[config.mk]
export PLATFORM = asap7
export DESIGN_NAME = cond_unit_flat
export DESIGN_NICKNAME = d
export VERILOG_FILES = /design/src/rtl/cond_pkg.sv /design/src/rtl/cond_unit_if.sv /design/src/rtl/cond_eval.sv /design/src/rtl/cond_unit.sv /design/src/flat_wrapper.sv
export SDC_FILE = /design/constraint.sdc
export NUM_CORES = 1
export LEC_CHECK = 0
export BUFFER_PORTS_ARGS = -buffer_cell BUFx3_ASAP7_75t_R
export CAP_MARGIN = 20
export CORE_MARGIN = 1.2
export CORE_UTILIZATION = 49
export CORNER = BC
export CTS_BUF_LIST = BUFx8_ASAP7_75t_R
export DETAILED_ROUTE_END_ITERATION = 6
export PLACE_DENSITY_LB_ADDON = 0.1
export SLEW_MARGIN = 20
export SYNTH_ARGS = -nofsm -noshare
export SYNTH_HDL_FRONTEND = slang
export SYNTH_SLANG_ARGS = --single-unit
[constraint.sdc]
# times in ps, capacitances in fF
create_clock -name clk -period 260 [get_ports clk]
set_input_delay 13 -clock clk [delete_from_list [all_inputs] [get_ports clk]]
set_output_delay 13 -clock clk [all_outputs]
set_load 2 [all_outputs]
[src/rtl/cond_pkg.sv]
// Shared definitions for the condition unit: condition-code values, flag bit
// positions, predication states and the condition evaluation function.
package cond_pkg;

   localparam logic [3:0] CC_EQ = 4'd0;
   localparam logic [3:0] CC_NE = 4'd1;
   localparam logic [3:0] CC_CS = 4'd2;
   localparam logic [3:0] CC_CC = 4'd3;
   localparam logic [3:0] CC_MI = 4'd4;
   localparam logic [3:0] CC_PL = 4'd5;
   localparam logic [3:0] CC_VS = 4'd6;
   localparam logic [3:0] CC_VC = 4'd7;
   localparam logic [3:0] CC_HI = 4'd8;
   localparam logic [3:0] CC_LS = 4'd9;
   localparam logic [3:0] CC_GE = 4'd10;
   localparam logic [3:0] CC_LT = 4'd11;
   localparam logic [3:0] CC_GT = 4'd12;
   localparam logic [3:0] CC_LE = 4'd13;
   localparam logic [3:0] CC_AL = 4'd14;
   localparam logic [3:0] CC_NV = 4'd15;

   localparam int FLG_N = 3;
   localparam int FLG_Z = 2;
   localparam int FLG_C = 1;
   localparam int FLG_V = 0;

   typedef enum logic {
      ST_IDLE   = 1'b0,
      ST_ACTIVE = 1'b1
   } pred_state_e;

   function automatic logic cond_eval(input logic [3:0] cc, input logic [3:0] flags);
      logic n;
      logic z;
      logic c;
      logic v;
      logic res;
      n = flags[FLG_N];
      z = flags[FLG_Z];
      c = flags[FLG_C];
      v = flags[FLG_V];
      case (cc)
         CC_EQ:   res = z;
         CC_NE:   res = !z;
         CC_CS:   res = c;
         CC_CC:   res = !c;
         CC_MI:   res = n;
         CC_PL:   res = !n;
         CC_VS:   res = v;
         CC_VC:   res = !v;
         CC_HI:   res = c & !z;
         CC_LS:   res = !c | z;
         CC_GE:   res = (n == v);
         CC_LT:   res = (n != v);
         CC_GT:   res = !z & (n == v);
         CC_LE:   res = z | (n != v);
         CC_AL:   res = 1'b1;
         CC_NV:   res = 1'b0;
         default: res = 1'b0;
      endcase
      return res;
   endfunction

endpackage

[src/rtl/cond_unit_if.sv]
// Bundle of flag, query and predication signals between the ALU/issue logic
// (master) and the condition unit (slave).
interface cond_unit_if #(
   parameter int NUM_CH = 2,
   parameter int LEN_W  = 3
);
   logic [3:0]          flag_in;
   logic                flag_we;
   logic [3:0]          flag_mask;
   logic [NUM_CH-1:0]   q_valid;
   logic [4*NUM_CH-1:0] q_cc;
   logic [NUM_CH-1:0]   r_valid;
   logic [NUM_CH-1:0]   r_cond;
   logic                pred_start;
   logic [3:0]          pred_cc;
   logic [LEN_W-1:0]    pred_len;
   logic                instr_adv;
   logic                pred_active;
   logic                exec_ok;
   logic                pred_err;
   logic [3:0]          flags;

   modport master (
      output flag_in, flag_we, flag_mask, q_valid, q_cc,
             pred_start, pred_cc, pred_len, instr_adv,
      input  r_valid, r_cond, pred_active, exec_ok, pred_err, flags
   );

   modport slave (
      input  flag_in, flag_we, flag_mask, q_valid, q_cc,
             pred_start, pred_cc, pred_len, instr_adv,
      output r_valid, r_cond, pred_active, exec_ok, pred_err, flags
   );
endinterface

[src/rtl/cond_eval.sv]
// Combinational condition evaluator: one condition code against one flag set.
module cond_eval
   import cond_pkg::*;
(
   input  logic [3:0] cc,
   input  logic [3:0] flags,
   output logic       res
);

   always_comb begin
      res = cond_pkg::cond_eval(cc, flags);
   end

endmodule

[src/rtl/cond_unit.sv]
// NZCV flag register with NUM_CH registered condition-query channels and an
// IT-style predicated-block state machine gating the issue slot.
module cond_unit
   import cond_pkg::*;
#(
   parameter int NUM_CH  = 2,
   parameter int MAX_LEN = 4,
   parameter int BYPASS  = 1,
   parameter int LEN_W   = $clog2(MAX_LEN + 1)
) (
   input  logic      clk,
   input  logic      rst,
   cond_unit_if.slave bus
);

   localparam logic [LEN_W-1:0] LEN_ZERO  = LEN_W'(0);
   localparam logic [LEN_W-1:0] LEN_ONE   = LEN_W'(1);
   localparam logic [LEN_W-1:0] MAX_LEN_L = LEN_W'(MAX_LEN);

   logic [3:0]        flags_q, flags_d;
   logic [3:0]        eval_flags_s;
   logic [NUM_CH-1:0] r_valid_q, r_valid_d;
   logic [NUM_CH-1:0] r_cond_q, r_cond_d;
   logic [NUM_CH-1:0] ch_res_s;
   pred_state_e       state_q, state_d;
   logic [3:0]        pcc_q, pcc_d;
   logic [LEN_W-1:0]  rem_q, rem_d;
   logic              pred_err_q, pred_err_d;
   logic              fsm_res_s;
   logic              start_ok_s;
   logic              last_adv_s;
   logic [LEN_W-1:0]  len_clamp_s;

   for (genvar i = 0; i < NUM_CH; i++) begin : g_ch
      cond_eval u_ch (
         .cc    (bus.q_cc[4*i +: 4]),
         .flags (eval_flags_s),
         .res   (ch_res_s[i])
      );
   end

   cond_eval u_fsm_eval (
      .cc    (pcc_q),
      .flags (eval_flags_s),
      .res   (fsm_res_s)
   );

   // Flag merge, bypass selection and query result capture.
   always_comb begin
      flags_d = flags_q;
      if (bus.flag_we) begin
         flags_d = (flags_q & ~bus.flag_mask) | (bus.flag_in & bus.flag_mask);
      end else begin
         flags_d = flags_q;
      end
      if (BYPASS != 0) begin
         eval_flags_s = flags_d;
      end else begin
         eval_flags_s = flags_q;
      end
      r_valid_d = bus.q_valid;
      r_cond_d  = bus.q_valid & ch_res_s;
   end

   // A final advance may coincide with a new start; that start is a reload, not an error.
   always_comb begin
      state_d     = state_q;
      pcc_d       = pcc_q;
      rem_d       = rem_q;
      pred_err_d  = 1'b0;
      start_ok_s  = bus.pred_start && (bus.pred_len != LEN_ZERO);
      last_adv_s  = bus.instr_adv && (rem_q == LEN_ONE);
      len_clamp_s = (bus.pred_len > MAX_LEN_L) ? MAX_LEN_L : bus.pred_len;
      case (state_q)
         ST_IDLE: begin
            if (start_ok_s) begin
               state_d = ST_ACTIVE;
               pcc_d   = bus.pred_cc;
               rem_d   = len_clamp_s;
            end else begin
               state_d = ST_IDLE;
            end
         end
         ST_ACTIVE: begin
            if (bus.instr_adv) begin
               rem_d = rem_q - LEN_ONE;
            end else begin
               rem_d = rem_q;
            end
            if (last_adv_s) begin
               if (start_ok_s) begin
                  state_d = ST_ACTIVE;
                  pcc_d   = bus.pred_cc;
                  rem_d   = len_clamp_s;
               end else begin
                  state_d = ST_IDLE;
               end
            end else if (bus.pred_start) begin
               pred_err_d = 1'b1;
            end else begin
               pred_err_d = 1'b0;
            end
         end
         default: begin
            state_d = ST_IDLE;
            rem_d   = LEN_ZERO;
         end
      endcase
   end

   // State update with synchronous reset.
   always_ff @(posedge clk) begin
      if (rst) begin
         flags_q    <= 4'd0;
         r_valid_q  <= '0;
         r_cond_q   <= '0;
         state_q    <= ST_IDLE;
         pcc_q      <= 4'd0;
         rem_q      <= LEN_ZERO;
         pred_err_q <= 1'b0;
      end else begin
         flags_q    <= flags_d;
         r_valid_q  <= r_valid_d;
         r_cond_q   <= r_cond_d;
         state_q    <= state_d;
         pcc_q      <= pcc_d;
         rem_q      <= rem_d;
         pred_err_q <= pred_err_d;
      end
   end

   assign bus.flags       = flags_q;
   assign bus.r_valid     = r_valid_q;
   assign bus.r_cond      = r_cond_q;
   assign bus.pred_err    = pred_err_q;
   assign bus.pred_active = (state_q == ST_ACTIVE);
   assign bus.exec_ok     = (state_q != ST_ACTIVE) | fsm_res_s;

endmodule

[src/flat_wrapper.sv]
// flat-port wrapper written by rule: the top's interface ports become plain ports
module cond_unit_flat import cond_pkg::*;
#(
   parameter int NUM_CH  = 2,
   parameter int MAX_LEN = 4,
   parameter int BYPASS  = 1,
   parameter int LEN_W   = $clog2(MAX_LEN + 1)
)
  (clk, rst, bus_flag_in, bus_flag_we, bus_flag_mask, bus_q_valid, bus_q_cc, bus_pred_start, bus_pred_cc, bus_pred_len, bus_instr_adv, bus_r_valid, bus_r_cond, bus_pred_active, bus_exec_ok, bus_pred_err, bus_flags);
  cond_unit_if #(.NUM_CH(NUM_CH), .LEN_W(LEN_W)) bus_i ();
  input  logic clk;
  input  logic rst;
  input wire logic [$bits(bus_i.flag_in)-1:0] bus_flag_in;
  input wire logic [$bits(bus_i.flag_we)-1:0] bus_flag_we;
  input wire logic [$bits(bus_i.flag_mask)-1:0] bus_flag_mask;
  input wire logic [$bits(bus_i.q_valid)-1:0] bus_q_valid;
  input wire logic [$bits(bus_i.q_cc)-1:0] bus_q_cc;
  input wire logic [$bits(bus_i.pred_start)-1:0] bus_pred_start;
  input wire logic [$bits(bus_i.pred_cc)-1:0] bus_pred_cc;
  input wire logic [$bits(bus_i.pred_len)-1:0] bus_pred_len;
  input wire logic [$bits(bus_i.instr_adv)-1:0] bus_instr_adv;
  output wire logic [$bits(bus_i.r_valid)-1:0] bus_r_valid;
  output wire logic [$bits(bus_i.r_cond)-1:0] bus_r_cond;
  output wire logic [$bits(bus_i.pred_active)-1:0] bus_pred_active;
  output wire logic [$bits(bus_i.exec_ok)-1:0] bus_exec_ok;
  output wire logic [$bits(bus_i.pred_err)-1:0] bus_pred_err;
  output wire logic [$bits(bus_i.flags)-1:0] bus_flags;
  assign bus_i.flag_in = bus_flag_in;
  assign bus_i.flag_we = bus_flag_we;
  assign bus_i.flag_mask = bus_flag_mask;
  assign bus_i.q_valid = bus_q_valid;
  assign bus_i.q_cc = bus_q_cc;
  assign bus_i.pred_start = bus_pred_start;
  assign bus_i.pred_cc = bus_pred_cc;
  assign bus_i.pred_len = bus_pred_len;
  assign bus_i.instr_adv = bus_instr_adv;
  assign bus_r_valid = bus_i.r_valid;
  assign bus_r_cond = bus_i.r_cond;
  assign bus_pred_active = bus_i.pred_active;
  assign bus_exec_ok = bus_i.exec_ok;
  assign bus_pred_err = bus_i.pred_err;
  assign bus_flags = bus_i.flags;
  cond_unit #(.NUM_CH(NUM_CH), .MAX_LEN(MAX_LEN), .BYPASS(BYPASS), .LEN_W(LEN_W)) u_core (.clk(clk), .rst(rst), .bus(bus_i));
endmodule
==> metrics.md <==
| Metric | Value |
|---|---|
| Run status | `completed` |
| Clock Tree Root | `BUFx8` |
| Placed Cells | `between 200 and 250` |
| Main combinational cell family by area after synthesis | `compound AO/OA/AOI/OAI gates` |
| Count of pins over their slew limit | `0` |
| H-Tree Depth | `1` |
| Register Area | `4.96 um2` |
| Final min period | `247 ps` |
| Ys async rst share | `0%` |
| Worst slew margin | `slightly above 80%` |
| Clock buffer depth | `2` |
| Antenna diodes | `0` |
| TritonCTS Sinks | `17` |
| Layout Skew | `1.51 ps` |
| Fmax | `approximately 4.0 GHz` |
| WL/cell | `1.49 um` |
| Synth Register Bits | `17` |
| Critical path class | `reg2out` |
| Simple-gate share of the synthesized area | `24.7%` |
| Fin cells | `247` |
| Worst Tran Pin Value | `between 50 and 60 ps` |
| Leak | `0.0155 uW` |
| HPWL Detailed | `303 um` |
| Compound-Gate Fraction of Synth Area | `approximately 33%` |
| Adder-cell share of the synthesized area | `0%` |
| Worst-Skew Late Latency | `34 ps` |
| Post-Syn Nets | `around 180` |
| Critical path buffers and inverters | `1` |
| CP Capture Type | `primary output` |
| Area Growth Syn to Fin | `30.7%` |
| Synth cell types | `31` |
| First-pass GRT wire length | `601 um` |
| Share of layout cells above drive strength 1 | `49.8%` |
| Final hold vios | `0` |
| Vias/cell | `6.26` |
| Reg clk slew, reported paths | `11 ps` |
| DRC Markers | `0` |
| Power Dens Cells | `12900 nW/um2` |
| Die Ht | `8.50 um` |
| RSZ-0062 raised after global routing | `false` |
| Max_cap viols | `0` |
| Die width | `8.50 um` |
| Fin crit share | `95.2%` |
| CP Cell Sequence | `AO21x1 -> AOI211x1 -> OA31x2 -> XNOR2x2 -> OA21x2 -> AO221x2 -> BUFx3` |
| Synthesized cell area | `18.3 um2` |
| Synth warnings | `1` |
| Commonest cells after routing, fill and taps aside | `40 x BUFx3, 29 x INVx1, 17 x DFFHQNx1, 11 x AND3x1, 11 x AO21x1` |
| Area taken by multi-input logic gates | `11.7 um2` |
| Post-synthesis sequential area ratio | `27.2%` |
| Post-Route Utilization | `66.4%` |
| CTS tree | `built` |
| Post-CTS Setup Inserts | `0` |
| CTS Hold Buffers Added | `9` |
| Core Area | `~36 um2` |
| Hold_ws | `~0.84 ps` |
| Overflow after GRT | `0` |
| Top_reg_cell synth | `DFFHQNx1` |
| Largest stage delay, worst path | `around 44 ps` |
| Post-synthesis xor/xnor area fraction | `6.15%` |
| Buffers on Ports | `40` |
| Setup Viol. Count Final | `0` |
| Vias in the first global route | `roughly 1500` |
| Design Area, Final | `23.9 um2` |
| Commonest non-fill, non-tap cell in the layout | `BUFx3` |
| Worst VDD drop | `roughly 0.0034 V` |
| Data arrival, critical path | `roughly 230 ps` |
| 1st-iter DRT viols | `30` |
| Post-layout net count | `234` |
| Ports | `41` |
| Critical Path Fanout Max | `5` |
| Fillers | `175` |
| Slowest CP cell | `DFFHQNx1` |
| Placement row count | `22` |
| Routability congestion estimate | `0.505` |
| Synth Instances | `154` |
| Critical Path RT | `247 ps` |
| Avg Synthesized Cell Area | `0.119 um2` |
| Critical path's top delay family | `compound AO/OA/AOI/OAI gates` |
| Final ANT Viol Nets | `0` |
| Startpoint Class | `flip-flop` |
| Starting Density | `50.8%` |
| Placed Area | `22.6 um2` |
| Vias | `between 1500 and 2000` |
| Hold Path Class | `in2reg` |
| Die area | `just over 70 um2` |
| Largest net degree at the start of global routing | `13` |
| Num CTS Buffers | `3` |
| Cts repair resizes | `0` |
| DR pass1 iterations | `2` |
| Routed WL | `369 um` |
| Setup TNS | `0 ps` |
| GR Util All Layers | `6.57%` |
## cells by family after synthesis
kind of cell / count (synthesis)
and+or+nand+nor: 48
buffers and inverters: 32
DFF: 17
xor gates and xnor gates: 7
AOI/OAI and AO/OA: 50
## worst paths after layout
path,start,endpoint,slack [ps],depth (start not counted)
max,u_core.bus.flags[0]$_SDFF_PP0_,bus_exec_ok,13,7
min,bus_pred_len[2],u_core.rem_q[0]$_SDFFE_PP0P_,0.8,3
max reg2reg,u_core.bus.flags[0]$_SDFF_PP0_,u_core.bus.r_cond[0]$_SDFF_PP0_,69,6
min reg2reg,u_core.rem_q[0]$_SDFFE_PP0P_,u_core.rem_q[0]$_SDFFE_PP0P_,57,2
## final cells by class
cell class,count,share of cell area (%)
Clock buffer,3,2.20
Tap cell,44,5.38
Multi-Input combinational cell,105,48.9
Sequential cell,17,20.8
Timing Repair Buffer,49,17.4
Clock inverter,1,0.183
Inverter,28,5.13
## metrics by stage
stage          total power, uW  setup slack [ps]
2_1_floorplan              194              68.5
3_3_place_gp               220              53.0
3_5_place_dp               221              49.4
4_1_cts                    309              12.6
5_1_grt                    317              6.21
6_report                   307              12.5
## synthesized netlist by cell type, drive strengths merged (2+ instances only)
| cell | count | area, um2 |
|---|---|---|
| INV | 28 | 1.22 |
| DFFHQN | 17 | 4.96 |
| OR3 | 13 | 1.30 |
| AND3 | 12 | 1.06 |
| AO21 | 12 | 1.06 |
| OA211 | 10 | 1.17 |
| OA21 | 9 | 0.919 |
| AND2 | 6 | 0.525 |
| XNOR2 | 6 | 0.962 |
| AOI21 | 5 | 0.583 |
| NAND2 | 5 | 0.437 |
| OA31 | 5 | 1.09 |
| BUF | 4 | 0.408 |
| NOR2 | 4 | 0.350 |
| OAI21 | 3 | 0.350 |
| OR2 | 3 | 0.262 |
| OR4 | 3 | 0.306 |
| AO32 | 2 | 0.233 |
## flip-flops by register name, summed over array words and instances, names as in the netlist
name,count
u_core.bus.flags,4
u_core.pcc_q,4
u_core.rem_q,3
u_core.bus.r_cond,2
u_core.bus.r_valid,2
u_core.bus.pred_active,1
u_core.bus.pred_err,1
## worst min-delay path, cell delays in order
cell	delay, ps
BUFx3	10
OA33x2	15
AOI21x1	6
## per-layer routing
metal | wire length, um | track usage, % | part of all wire (%) | vias up
M7 | 0 | 0 | 0 | -
M6 | 0 | 0 | 0 | 0
M5 | 24 | 2.91 | 6.5 | 0
M4 | 35 | 2.78 | 9.5 | 23
M3 | 169 | 12.9 | 46 | 84
M2 | 139 | 13.6 | 38 | 802
M1 | - | - | - | 637
## report_power, final
part / switching (uW) / total, uW / internal (uW)
clock network: 32.4 / 85.6 / 53.1
logic: 45.2 / 108 / 63.0
registers: 5.61 / 113 / 108
total: 83.2 / 307 / 224
No activity file was read; power rests on OpenSTA's default activity.
